This run uses the ASAP7 PDK with modified .lib files. The gates' delay, capacitance and power values were changed, so the results differ from those of the original ASAP7. The other PDK files (.lef, .gds, wire RC) are unchanged.

## config.mk

```make
export PLATFORM = asap7
export DESIGN_NAME = mat_mul_seq
export DESIGN_NICKNAME = d
export VERILOG_FILES = /design/src/rtl/mat_mul_seq.sv
export SDC_FILE = /design/constraint.sdc
export NUM_CORES = 2
export LEC_CHECK = 0
export ABC_AREA = 1
export BUFFER_PORTS_ARGS = -buffer_cell BUFx2_ASAP7_75t_R
export CORE_ASPECT_RATIO = 0.8
export CORE_MARGIN = 3
export CORE_UTILIZATION = 50
export CORNER = TC
export DETAILED_ROUTE_END_ITERATION = 12
export PLACE_DENSITY = 0.85
export RECOVER_POWER = 100
export SLEW_MARGIN = 20
export SYNTH_ARGS = -nofsm -noshare
export SYNTH_HDL_FRONTEND = slang
export SYNTH_SLANG_ARGS = --single-unit
export TC_NLDM_LIB_FILES = /design/modified/asap7sc7p5t_AO_RVT_TT_nldm_211120.lib /design/modified/asap7sc7p5t_INVBUF_RVT_TT_nldm_220122.lib /design/modified/asap7sc7p5t_OA_RVT_TT_nldm_211120.lib /design/modified/asap7sc7p5t_SIMPLE_RVT_TT_nldm_211120.lib /design/modified/asap7sc7p5t_SEQ_RVT_TT_nldm_220123.lib
```

## constraint.sdc

```tcl
# times in ps, capacitances in fF
create_clock -name clk -period 2160 [get_ports clk]
set_input_delay 216 -clock clk [delete_from_list [all_inputs] [get_ports clk]]
set_output_delay 216 -clock clk [all_outputs]
set_load 5 [all_outputs]
```

## src/rtl/mat_mul_seq.sv

```systemverilog
// Sequential matrix-multiply sequencer: streams row/column vector pairs to an
// external dot-product unit and scatters the returned results into C = A * B.
module mat_mul_seq #(
   parameter int EXP_WIDTH   = 8,
   parameter int MAN_WIDTH   = 23,
   parameter int BIAS        = -127,
   parameter int VEC_SIZE    = 4,
   parameter int ROWS        = 2,
   parameter int COLS        = 2,
   parameter int DOT_LATENCY = 3,
   localparam int FLOAT_WIDTH = 1 + EXP_WIDTH + MAN_WIDTH
) (
   input  logic                                  clk,
   input  logic                                  rst,
   input  logic                                  start,
   input  logic [ROWS*VEC_SIZE*FLOAT_WIDTH-1:0]  lhs,
   input  logic [COLS*VEC_SIZE*FLOAT_WIDTH-1:0]  rhs,
   output logic [VEC_SIZE*FLOAT_WIDTH-1:0]       dot_lhs,
   output logic [VEC_SIZE*FLOAT_WIDTH-1:0]       dot_rhs,
   input  logic [FLOAT_WIDTH-1:0]                dot_out,
   output logic [ROWS*COLS*FLOAT_WIDTH-1:0]      result,
   output logic                                  busy,
   output logic                                  done
);

   localparam int VW  = VEC_SIZE * FLOAT_WIDTH;
   localparam int N   = ROWS * COLS;
   localparam int K_W = (N > 1) ? $clog2(N) : 1;
   localparam int I_W = (ROWS > 1) ? $clog2(ROWS) : 1;
   localparam int J_W = (COLS > 1) ? $clog2(COLS) : 1;
   localparam logic [K_W-1:0] K_LAST = K_W'(N - 1);
   localparam logic [J_W-1:0] J_LAST = J_W'(COLS - 1);

   typedef enum logic [1:0] {S_IDLE, S_ISSUE, S_DRAIN, S_DONE} state_t;

   state_t                  r_state;
   state_t                  w_state_nxt;
   logic [K_W-1:0]          r_k;
   logic [I_W-1:0]          r_i;
   logic [J_W-1:0]          r_j;
   logic [I_W-1:0]          w_i_nxt;
   logic [J_W-1:0]          w_j_nxt;
   logic [ROWS*VW-1:0]      r_lhs_lat;
   logic [COLS*VW-1:0]      r_rhs_lat;
   logic [VW-1:0]           r_dot_lhs;
   logic [VW-1:0]           r_dot_rhs;
   logic [DOT_LATENCY-1:0]  r_tag_vld;
   logic [K_W-1:0]          r_tag_k [DOT_LATENCY];
   logic [N*FLOAT_WIDTH-1:0] r_result;
   logic                    w_last_wr;

   assign w_last_wr = r_tag_vld[DOT_LATENCY-1] && (r_tag_k[DOT_LATENCY-1] == K_LAST);

   always_ff @(posedge clk or posedge rst) begin
      if (rst) r_state <= S_IDLE;
      else     r_state <= w_state_nxt;
   end

   always_comb begin
      w_state_nxt = r_state;
      case (r_state)
         S_IDLE:  if (start) w_state_nxt = S_ISSUE;
         S_ISSUE: if (r_k == K_LAST) w_state_nxt = S_DRAIN;
         S_DRAIN: if (w_last_wr) w_state_nxt = S_DONE;
         S_DONE:  w_state_nxt = S_IDLE;
         default: w_state_nxt = S_IDLE;
      endcase
   end

   always_comb begin
      busy = (r_state == S_ISSUE) || (r_state == S_DRAIN);
      done = (r_state == S_DONE);
   end

   // Row-major walk: column index wraps first, then the row advances.
   always_comb begin
      w_i_nxt = r_i;
      w_j_nxt = r_j + J_W'(1);
      if (r_j == J_LAST) begin
         w_j_nxt = '0;
         w_i_nxt = r_i + I_W'(1);
      end
   end

   always_ff @(posedge clk or posedge rst) begin
      if (rst) begin
         r_k       <= '0;
         r_i       <= '0;
         r_j       <= '0;
         r_lhs_lat <= '0;
         r_rhs_lat <= '0;
         r_dot_lhs <= '0;
         r_dot_rhs <= '0;
         r_tag_vld <= '0;
         for (int s = 0; s < DOT_LATENCY; s++) r_tag_k[s] <= '0;
         r_result  <= '0;
      end else begin
         // Pair 0 comes straight from the inputs so it is on the bus in the first ISSUE cycle.
         if (r_state == S_IDLE && start) begin
            r_lhs_lat <= lhs;
            r_rhs_lat <= rhs;
            r_k       <= '0;
            r_i       <= '0;
            r_j       <= '0;
            r_dot_lhs <= lhs[VW-1:0];
            r_dot_rhs <= rhs[VW-1:0];
         end else if (r_state == S_ISSUE && r_k != K_LAST) begin
            r_k       <= r_k + K_W'(1);
            r_i       <= w_i_nxt;
            r_j       <= w_j_nxt;
            r_dot_lhs <= r_lhs_lat[int'(w_i_nxt)*VW +: VW];
            r_dot_rhs <= r_rhs_lat[int'(w_j_nxt)*VW +: VW];
         end
         r_tag_vld[0] <= (r_state == S_ISSUE);
         r_tag_k[0]   <= r_k;
         for (int s = 1; s < DOT_LATENCY; s++) begin
            r_tag_vld[s] <= r_tag_vld[s-1];
            r_tag_k[s]   <= r_tag_k[s-1];
         end
         if (r_tag_vld[DOT_LATENCY-1])
            r_result[int'(r_tag_k[DOT_LATENCY-1])*FLOAT_WIDTH +: FLOAT_WIDTH] <= dot_out;
      end
   end

   assign dot_lhs = r_dot_lhs;
   assign dot_rhs = r_dot_rhs;
   assign result  = r_result;

endmodule

```

## asap7_excerpts/config.mk

```make
# Excerpt of asap7/config.mk
# A value set with ?= is a default, which the design's own settings replace.
export DONT_USE_CELLS          = *x1p*_ASAP7* *xp*_ASAP7*
export DONT_USE_CELLS          += SDF* ICG*
export IO_PLACER_H             ?= M4
export IO_PLACER_V             ?= M5
export PLACE_DENSITY ?= 0.60
export MIN_ROUTING_LAYER       ?= M2
export MIN_CLK_ROUTING_LAYER   ?= M4
export MAX_ROUTING_LAYER       ?= M7
```

## asap7_excerpts/tech.lef

```lef
# Excerpt of asap7/lef/asap7_tech_1x_201209.lef
LAYER M1
  TYPE ROUTING ;
  DIRECTION VERTICAL ;
  PITCH 0.036 ;
  WIDTH 0.018 ;
END M1
LAYER M2
  TYPE ROUTING ;
  DIRECTION HORIZONTAL ;
  WIDTH 0.018 ;
  PITCH 0.045 0.036 ;
END M2
LAYER M3
  TYPE ROUTING ;
  DIRECTION VERTICAL ;
  PITCH 0.036 ;
  WIDTH 0.018 ;
END M3
LAYER M4
  TYPE ROUTING ;
  DIRECTION HORIZONTAL ;
  PITCH 0.048 ;
  WIDTH 0.024 ;
END M4
LAYER M5
  TYPE ROUTING ;
  DIRECTION VERTICAL ;
  PITCH 0.048 ;
  WIDTH 0.024 ;
END M5
LAYER M6
  TYPE ROUTING ;
  DIRECTION HORIZONTAL ;
  PITCH 0.064 ;
  WIDTH 0.032 ;
END M6
LAYER M7
  TYPE ROUTING ;
  DIRECTION VERTICAL ;
  PITCH 0.064 ;
  WIDTH 0.032 ;
  TYPE ROUTING ;
  DIRECTION VERTICAL ;
END M7
# Excerpt of asap7/lef/asap7sc7p5t_28_R_1x_220121a.lef
SITE asap7sc7p5t
  CLASS CORE ;
  SIZE 0.054 BY 0.270 ;
END asap7sc7p5t
```

## asap7_excerpts/setRC.tcl

```tcl
# Excerpt of asap7/setRC.tcl
# kohm/um and fF/um, for estimates until the routed wires are extracted.
set_layer_rc -layer M2 -resistance 4.62311E-02 -capacitance 1.84542E-01
set_layer_rc -layer M3 -resistance 3.63251E-02 -capacitance 1.53955E-01
set_layer_rc -layer M4 -resistance 2.03083E-02 -capacitance 1.89434E-01
set_layer_rc -layer M5 -resistance 1.93005E-02 -capacitance 1.71593E-01
set_layer_rc -layer M6 -resistance 1.18619E-02 -capacitance 1.76146E-01
set_layer_rc -layer M7 -resistance 1.25311E-02 -capacitance 1.47030E-01
set_wire_rc -signal -resistance 3.23151E-02 -capacitance 1.73323E-01
set_wire_rc -clock -resistance 5.13971E-02 -capacitance 1.44549E-01
```

## asap7_excerpts/modified/cells.lib

```liberty
/* modified .lib (not the original values) */
/* Excerpt of the modified library that the flow read. It holds, for a selection of cell families,
   the type with the most total area after synthesis. It also covers part of the worst setup path
   after synthesis. Delay tables are given for some arcs of that path, cut to the rows and columns
   near its slews and loads. Of an arc's conditions, only those that set its delay on the path are
   kept. Further tables are examples, with their first few index points only. All files have the
   units and conditions of the first. Other cells, attributes and tables are omitted. */
/* /design/modified/asap7sc7p5t_AO_RVT_TT_nldm_211120.lib (modified) */
library (asap7sc7p5t_AO_RVT_TT_nldm_211120) {
  delay_model : table_lookup;
  capacitive_load_unit (1,ff);
  leakage_power_unit : "1pW";
  time_unit : "1ps";
  voltage_unit : "1V";
  input_threshold_pct_fall : 50;
  input_threshold_pct_rise : 50;
  nom_voltage : 0.7;
  output_threshold_pct_fall : 50;
  output_threshold_pct_rise : 50;
  slew_lower_threshold_pct_fall : 10;
  slew_lower_threshold_pct_rise : 10;
  slew_upper_threshold_pct_fall : 90;
  slew_upper_threshold_pct_rise : 90;
  lu_table_template (delay_template_7x7_x1) {
    variable_1 : input_net_transition;
    variable_2 : total_output_net_capacitance;
  }
  power_lut_template (power_template_7x7_x1) {
    variable_1 : input_transition_time;
    variable_2 : total_output_net_capacitance;
  }
  cell (AO21x1_ASAP7_75t_R) {
    area : 0.08748;
    leakage_power () {
      value : 111.626;
    }
    pin (Y) {
      direction : output;
      function : "(A1 * A2) + (B)";
      internal_power () {
        related_pin : "B";
        when : "(!A1 * !A2)";
        rise_power (power_template_7x7_x1) {
          index_1 ("5, 10, 20");
          index_2 ("0.72, 1.44, 2.88");
          values ( \
            "0.175865, 0.182919, 0.188694", \
            "0.168627, 0.175282, 0.18127", \
            "0.161535, 0.167144, 0.174699" \
          );
        }
      }
    }
    pin (A1) {
      direction : input;
      capacitance : 0.511543;
      rise_capacitance : 0.511543;
      fall_capacitance : 0.503681;
    }
    pin (A2) {
      direction : input;
      capacitance : 0.524418;
      rise_capacitance : 0.524418;
      fall_capacitance : 0.524041;
    }
    pin (B) {
      direction : input;
      capacitance : 0.525078;
      rise_capacitance : 0.519349;
      fall_capacitance : 0.525078;
    }
  }
  cell (AOI21x1_ASAP7_75t_R) {
    area : 0.11664;
    pin (Y) {
      direction : output;
      function : "(!A1 * !B) + (!A2 * !B)";
      timing () {
        related_pin : "B";
        timing_sense : negative_unate;
        timing_type : combinational;
        when : "(A1 * !A2)";
        cell_rise (delay_template_7x7_x1) {
          index_1 ("10, 20");
          index_2 ("0.36, 0.72, 1.44, 2.88");
          values ( \
            "6.18282, 7.05246, 8.82012, 12.2471", \
            "7.84626, 8.92836, 10.7539, 14.1415" \
          );
        }
      }
    }
    pin (A1) {
      direction : input;
      capacitance : 1.02352;
      rise_capacitance : 1.01092;
      fall_capacitance : 1.02352;
    }
    pin (A2) {
      direction : input;
      capacitance : 0.886226;
      rise_capacitance : 0.886226;
      fall_capacitance : 0.885468;
    }
    pin (B) {
      direction : input;
      capacitance : 1.04362;
      rise_capacitance : 1.04362;
      fall_capacitance : 1.04181;
    }
  }
}
/* /design/modified/asap7sc7p5t_INVBUF_RVT_TT_nldm_220122.lib (modified) */
library (asap7sc7p5t_INVBUF_RVT_TT_nldm_211120) {
  lu_table_template (delay_template_7x7_x1) {
    variable_1 : input_net_transition;
    variable_2 : total_output_net_capacitance;
  }
  cell (BUFx2_ASAP7_75t_R) {
    area : 0.0729;
    leakage_power () {
      value : 156.89;
    }
    pin (Y) {
      direction : output;
      function : "A";
      timing () {
        related_pin : "A";
        timing_sense : positive_unate;
        timing_type : combinational;
        cell_rise (delay_template_7x7_x1) {
          index_1 ("10, 20, 40, 80");
          index_2 ("5.76, 11.52, 23.04");
          values ( \
            "30.9352, 43.4784, 68.3628", \
            "34.3733, 46.9135, 71.8494", \
            "40.464, 53.0578, 77.9298", \
            "48.6304, 61.2919, 86.2226" \
          );
        }
      }
    }
    pin (A) {
      direction : input;
      capacitance : 0.411395;
      rise_capacitance : 0.411395;
      fall_capacitance : 0.411357;
    }
  }
  cell (INVx1_ASAP7_75t_R) {
    area : 0.04374;
    leakage_power () {
      value : 36.3227;
    }
    pin (Y) {
      direction : output;
      function : "!A";
    }
    pin (A) {
      direction : input;
      capacitance : 0.607529;
      rise_capacitance : 0.607529;
      fall_capacitance : 0.607254;
    }
  }
  cell (INVx2_ASAP7_75t_R) {
    area : 0.05832;
    pin (Y) {
      direction : output;
      function : "!A";
      timing () {
        related_pin : "A";
        timing_sense : negative_unate;
        timing_type : combinational;
        cell_rise (delay_template_7x7_x1) {
          index_1 ("5, 10, 20");
          index_2 ("1.44, 2.88, 5.76");
          values ( \
            "5.97399, 8.66156, 13.9883", \
            "7.617, 10.2924, 15.5855", \
            "10.185, 13.6337, 19.1181" \
          );
        }
      }
    }
    pin (A) {
      direction : input;
      capacitance : 1.16895;
      rise_capacitance : 1.16895;
      fall_capacitance : 1.16778;
    }
  }
}
/* /design/modified/asap7sc7p5t_OA_RVT_TT_nldm_211120.lib (modified) */
library (asap7sc7p5t_OA_RVT_TT_nldm_211120) {
  lu_table_template (delay_template_7x7_x1) {
    variable_1 : input_net_transition;
    variable_2 : total_output_net_capacitance;
  }
  cell (OAI21x1_ASAP7_75t_R) {
    area : 0.11664;
    leakage_power () {
      value : 193.317;
    }
    pin (Y) {
      direction : output;
      function : "(!A1 * !A2) + (!B)";
      timing () {
        related_pin : "B";
        timing_sense : negative_unate;
        timing_type : combinational;
        when : "(!A1 * A2)";
        cell_fall (delay_template_7x7_x1) {
          index_1 ("10, 20");
          index_2 ("0.72, 1.44, 2.88");
          values ( \
            "8.44125, 10.2189, 13.8475", \
            "10.6795, 12.9054, 16.6608" \
          );
        }
      }
    }
    pin (A1) {
      direction : input;
      capacitance : 0.956664;
      rise_capacitance : 0.956664;
      fall_capacitance : 0.943463;
    }
    pin (A2) {
      direction : input;
      capacitance : 0.819147;
      rise_capacitance : 0.819147;
      fall_capacitance : 0.819083;
    }
    pin (B) {
      direction : input;
      capacitance : 1.07559;
      rise_capacitance : 1.07375;
      fall_capacitance : 1.07559;
    }
  }
}
/* /design/modified/asap7sc7p5t_SIMPLE_RVT_TT_nldm_211120.lib (modified) */
library (asap7sc7p5t_SIMPLE_RVT_TT_nldm_211120) {
  lu_table_template (delay_template_7x7_x1) {
    variable_1 : input_net_transition;
    variable_2 : total_output_net_capacitance;
  }
  power_lut_template (power_template_7x7_x1) {
    variable_1 : input_transition_time;
    variable_2 : total_output_net_capacitance;
  }
  cell (AND2x2_ASAP7_75t_R) {
    area : 0.08748;
    leakage_power () {
      value : 143.795;
    }
    pin (Y) {
      direction : output;
      function : "(A * B)";
      timing () {
        related_pin : "A";
        timing_sense : positive_unate;
        timing_type : combinational;
        cell_rise (delay_template_7x7_x1) {
          index_1 ("5, 10, 20");
          index_2 ("1.44, 2.88, 5.76");
          values ( \
            "20.6027, 24.4018, 31.0024", \
            "21.8869, 25.6746, 32.3006", \
            "24.3346, 28.1157, 34.7249" \
          );
        }
      }
    }
    pin (A) {
      direction : input;
      capacitance : 0.454326;
      rise_capacitance : 0.454326;
      fall_capacitance : 0.441897;
    }
    pin (B) {
      direction : input;
      capacitance : 0.494743;
      rise_capacitance : 0.494463;
      fall_capacitance : 0.494743;
    }
  }
  cell (NAND2x2_ASAP7_75t_R) {
    area : 0.1458;
    leakage_power () {
      value : 186.12;
    }
    pin (Y) {
      direction : output;
      function : "(!A) + (!B)";
      timing () {
        related_pin : "A";
        timing_sense : negative_unate;
        timing_type : combinational;
        cell_rise (delay_template_7x7_x1) {
          index_1 ("5, 10");
          index_2 ("1.44, 2.88");
          values ( \
            "10.308, 13.3441", \
            "12.0015, 14.9962" \
          );
        }
      }
    }
    pin (A) {
      direction : input;
      capacitance : 1.88361;
      rise_capacitance : 1.88361;
      fall_capacitance : 1.81059;
    }
    pin (B) {
      direction : input;
      capacitance : 1.99873;
      rise_capacitance : 1.99738;
      fall_capacitance : 1.99873;
    }
  }
  cell (NOR3x1_ASAP7_75t_R) {
    area : 0.16038;
    leakage_power () {
      value : 62.7696;
    }
    pin (Y) {
      direction : output;
      function : "(!A * !B * !C)";
      timing () {
        related_pin : "C";
        timing_sense : negative_unate;
        timing_type : combinational;
        cell_fall (delay_template_7x7_x1) {
          index_1 ("40, 80");
          index_2 ("0.72, 1.44, 2.88, 5.76");
          values ( \
            "13.4101, 15.3047, 18.613, 24.3192", \
            "18.2808, 20.8647, 25.1847, 32.4378" \
          );
        }
      }
      internal_power () {
        related_pin : "C";
        rise_power (power_template_7x7_x1) {
          index_1 ("5, 10");
          index_2 ("0.72, 1.44");
          values ( \
            "0.810591, 0.811753", \
            "0.806494, 0.809306" \
          );
        }
      }
    }
    pin (A) {
      direction : input;
      capacitance : 1.329;
      rise_capacitance : 1.329;
      fall_capacitance : 1.32589;
    }
    pin (B) {
      direction : input;
      capacitance : 1.29099;
      rise_capacitance : 1.23924;
      fall_capacitance : 1.29099;
    }
    pin (C) {
      direction : input;
      capacitance : 1.24755;
      rise_capacitance : 1.19034;
      fall_capacitance : 1.24755;
    }
  }
  cell (OR2x2_ASAP7_75t_R) {
    area : 0.08748;
    leakage_power () {
      value : 112.639;
    }
    pin (Y) {
      direction : output;
      function : "(A) + (B)";
      timing () {
        related_pin : "A";
        timing_sense : positive_unate;
        timing_type : combinational;
        cell_rise (delay_template_7x7_x1) {
          index_1 ("5, 10");
          index_2 ("1.44, 2.88, 5.76");
          values ( \
            "13.0831, 15.4687, 19.7362", \
            "14.3305, 16.7274, 20.9969" \
          );
        }
      }
    }
    pin (A) {
      direction : input;
      capacitance : 0.430709;
      rise_capacitance : 0.421139;
      fall_capacitance : 0.430709;
    }
    pin (B) {
      direction : input;
      capacitance : 0.442649;
      rise_capacitance : 0.442649;
      fall_capacitance : 0.441625;
    }
  }
  cell (TIEHIx1_ASAP7_75t_R) {
    area : 0.04374;
    leakage_power () {
      value : 0.701466;
    }
    pin (H) {
      direction : output;
      function : "1";
    }
  }
}
/* /design/modified/asap7sc7p5t_SEQ_RVT_TT_nldm_220123.lib (modified) */
library (asap7sc7p5t_SEQ_RVT_TT_nldm_220123) {
  lu_table_template (delay_template_7x7) {
    variable_1 : input_net_transition;
    variable_2 : total_output_net_capacitance;
  }
  power_lut_template (passive_power_template_7x1) {
    variable_1 : input_transition_time;
  }
  cell (DFFASRHQNx1_ASAP7_75t_R) {
    area : 0.37908;
    leakage_power () {
      value : 233.73;
    }
    pin (QN) {
      direction : output;
      function : "IQN";
      timing () {
        related_pin : "CLK";
        timing_sense : non_unate;
        timing_type : rising_edge;
        cell_rise (delay_template_7x7) {
          index_1 ("5, 10");
          index_2 ("0.72, 1.44");
          values ( \
            "30.7716, 33.8836", \
            "31.8064, 34.9174" \
          );
        }
      }
    }
    pin (CLK) {
      direction : input;
      capacitance : 0.379577;
      rise_capacitance : 0.379577;
      fall_capacitance : 0.378099;
      internal_power () {
        when : "(!D * !RESETN * !SETN * !QN)";
        rise_power (passive_power_template_7x1) {
          index_1 ("5, 10");
          values ( \
            "0.312406, 0.309006" \
          );
        }
      }
    }
    pin (D) {
      direction : input;
      capacitance : 0.460577;
      rise_capacitance : 0.460577;
      fall_capacitance : 0.458179;
    }
    pin (RESETN) {
      direction : input;
      capacitance : 0.606628;
      rise_capacitance : 0.606628;
      fall_capacitance : 0.604606;
    }
    pin (SETN) {
      direction : input;
      capacitance : 0.885149;
      rise_capacitance : 0.883337;
      fall_capacitance : 0.885149;
    }
    ff (IQN,IQNN) {
      clear : "!SETN";
      clocked_on : "CLK";
      next_state : "!D";
      preset : "!RESETN";
    }
  }
}
```

# results with the modified .lib
# The excerpt's cells in the synthesized netlist
# synth_cell_usage
cell	count	area_um2
DFFASRHQNx1	911	345.342
AO21x1	994	86.955
NOR3x1	385	61.746
INVx1	1074	46.977
OAI21x1	383	44.673
AOI21x1	291	33.942
BUFx2	301	21.943
AND2x2	129	11.285
NAND2x2	2	0.292
INVx2	2	0.117
OR2x2	1	0.087
TIEHIx1	1	0.044
other types (10)	459	40.562
all cells	4933	693.964

# Worst setup path after synthesis, arc by arc
# No wires, ideal clock.
# synth_launch
kind	input port to flip-flop
input_arrival_ps	216.0
# synth_arcs
cell	pins	edge_in_out	input_transition_ps	load_fF	cell_delay_ps
INVx2	A->Y	fall->rise	0.0	3.94	9.0
BUFx2	A->Y	rise->rise	16.9	8.85	40.0
BUFx2	A->Y	rise->rise	46.0	11.90	55.1
NOR3x1	C->Y	rise->fall	60.8	1.57	18.5
AOI21x1	B->Y	fall->rise	18.5	1.07	9.5
OAI21x1	B->Y	rise->fall	12.7	0.46	8.4
# synth_capture
t_arrival_ps	356.6
required_time_ps	2155.0
slack_ps	1798.4

# results with the modified .lib
==> flow_summary_export.csv <==
group,metric,value,unit
synth,synth-seq-cells,911,
grt,grt_pass1_wl,29100,um
clock_network,cts.repair.resized,0,
final_layout,final_nets,7094,
critical_path,required,2253,ps
clock_network,cts-buffers-inserted,54,
critical_path,worstSetupStartpoint,"r_state[0]$_DFFE_PP0P_",
grt,grt_pass1_vias,45746,
pwr,power_density,4390,nW/um^2
critical_path,cp-end-kind,"register",
sta,worst_slew_pin_slew,576,ps
synth,yosys.area.top_type,"DFFASRHQNx1",
drt,drtPass1Iterations,4,
sta,slew_headroom,-0.799,
drt,drtAntennaViolNets,0,
critical_path,critPathLaunchType,"register",
final_layout,final_core_util,0.594,
synth,synth-seq-area-share,0.498,
clock_network,path_clk_slew,17,ps
final_layout,drive_above_1_share,0.188,
clock_network,clk_latency,114,ps
synth,synth_area_leaders,"DFFASRHQNx1 50%, AO21x1 13%, NOR3x1 8.9%",
run_status,status,"finished, violations left",
critical_path,path_class,"register to register",
grt,use_m2,0.244,
final_layout,diodes,0,
sta,rsz0062_at_grt,"false",
die,core_area,1370,um^2
pwr,power.leakage,449,nW
grt,grt.total_usage,0.126,
run,cap_viol_max_count,2,
final_layout,final_cell_mix,"1075 x INVx1, 994 x AO21x1, 975 x BUFx2, 911 x DFFASRHQNx1, 911 x TIEHIx1",
pwr,ir_drop,2.13,mV
place,post-dp-hpwl,15300,um
die,row_count,122,
die,fp.dieArea,1870,um^2
final_layout,fillerInstances,6632,
place,place_ws,1450,ps
grt,grt.busiest_layer,"M2",
drt,detail_route.wl_per_cell,2.97,um
die,die_w,47.7,um
sta,fin_skew,10.9,ps
critical_path,r2r-start,"r_state[0]$_DFFE_PP0P_",
clock_network,postCtsSetupRepairBufs,0,
sta,setup_viol,0,
synth,synthDistinctLibCells,22,
sta,clock.fmax,753,MHz
clock_network,htreeDepth,2,
drt,avgViaCountPerCell,7.38,
drt,vias,50924,
sta,slew_violations,1047,
worst_hold_path,holdPathEnd,"r_tag_vld[2]$_DFF_PP0_",
clock_network,postCtsHoldBufs,0,
critical_path,r2r_cells,8,
sta,tns,0,ps
final_layout,fin_cells,6897,
worst_hold_path,hold_path_class,"register to register",
drt,drt_wl_total,20500,um
worst_hold_path,min_path_cells,1,
synth,synth_ff_type,"DFFASRHQNx1",
clock_network,cts_root_buf,"BUFx8",
final_layout,multi_input_area,274,um^2
synth,yosysWarningCount,1,
sta,hold_viol,0,
place,numPlacedInstances,6789,
final_layout,register_area,345,um^2
critical_path,crit_arrival,1421,ps
clock_network,tritoncts,"built",
worst_hold_path,min_from,"r_tag_vld[1]$_DFF_PP0_",
clock_network,clock_sinks,911,
drt,drc_errors,0,
grt,gr-total-overflow,0,
synth,yosysTopAreaCellShare,0.498,
grt,grt_max_degree,126,
die,floorplan.initialDensity,0.507,
sta,finalCritPeriodShare,0.614,
place,portBuffers,932,
place,gp_congestion,0.604,
clock_network,clockBufferDepth,3,
sta,fin_crit,1327,ps
synth,synthArstFlopShare,1.00,
synth,synth.avg_cell_area,0.141,um^2
synth,synth_area,694,um^2
drt,drt-initial-drc-count,1486,
critical_path,rr_endpoint,"dot_lhs[68]$_DFFE_PP0P_",
synth,synthCells,4933,
grt,use_m3,0.242,
run_status,violations,"capacitance limit, slew limit",
grt,m4_usage,0.0517,
critical_path,r2r_slack,833,ps
final_layout,final_common_cell,"INVx1",
die,die_h,39.3,um
critical_path,worstPathMaxFanout,90,
die,io_pins,933,
final_layout,synthToLayoutAreaGrowth,17.2,%
sta,setup_ws,833,ps
[layer usage]
layer | wire (um) | part of all wire
M2 | 5420 | 0.26
M3 | 9340 | 0.46
M4 | 3140 | 0.15
M5 | 2590 | 0.13
M6 | 0 | 0
M7 | 0 | 0
[cells by family after synthesis]
group                  Yosys count  share of synthesized area
AO/OA/AOI/OAI                 1670                      0.239
buffers and inverters         1432                      0.107
flip-flops                     911                      0.498
AND/OR/NAND/NOR                919                      0.157
other                            1                  0.0000630
[worst max path at each step]
stage	endpoint	slack (ps)
floorplan	dot_lhs[0]$_DFFE_PP0P_	968
global route	dot_lhs[52]$_DFFE_PP0P_	782
global placement	dot_lhs[68]$_DFFE_PP0P_	1475
finish	dot_lhs[68]$_DFFE_PP0P_	833
CTS	dot_lhs[12]$_DFFE_PP0P_	1540
detailed placement	dot_lhs[68]$_DFFE_PP0P_	1450
[cell usage after synthesis, types with 3 or more instances]
cell,number
INVx1,1074
AO21x1,994
DFFASRHQNx1,911
NOR2x1,396
NOR3x1,385
OAI21x1,383
BUFx2,301
AOI21x1,291
AND2x2,129
BUFx3,48
BUFx4f,4
AND3x1,3
[sequential cells by signal, indices dropped and copies added, names as in the netlist]
name,cells
r_tag_vld,3
r_state,2
r_tag_k,6
r_lhs_lat,256
r_j,1
result,128
r_k,2
r_i,1
dot_rhs,128
dot_lhs,128
r_rhs_lat,256
[critical path: stages (launching register included)]
cell and delay [ps]:
DFFASRHQNx1 46, NAND2x1 175, NOR2x1 145, INVx1 201
BUFx2 163, BUFx2 201, BUFx2 198, OAI21x1 35
OAI21x1 18
[power breakdown]
group          switching (mW)  total, mW  internal [mW]
Clock                   0.162      0.424          0.262
Sequential              0.123       1.13           1.01
Combinational           0.983       2.01           1.03
Total                    1.27       3.57           2.30
[stage by stage]
step / area [um^2] / total power, mW / hold WS, ps
floorplan: 734 / 2.79 / 28.8
global placement: 791 / 3.09 / 28.8
detailed placement: 791 / 3.11 / 29.5
CTS: 814 / 3.53 / 24.3
global route: 813 / 3.67 / 27.1
finish: 813 / 3.57 / 24.6
[cell type report]
class                   instances  area share
clock buffers                  71      0.0242
clock inverters                29     0.00382
inverters                    1077      0.0581
multi-input cells            2589       0.337
flip-flops and latches        911       0.425
well taps                     306      0.0110
tie cells                     911      0.0490
repair buffers               1003      0.0920
(Power assumes the default switching activity.)
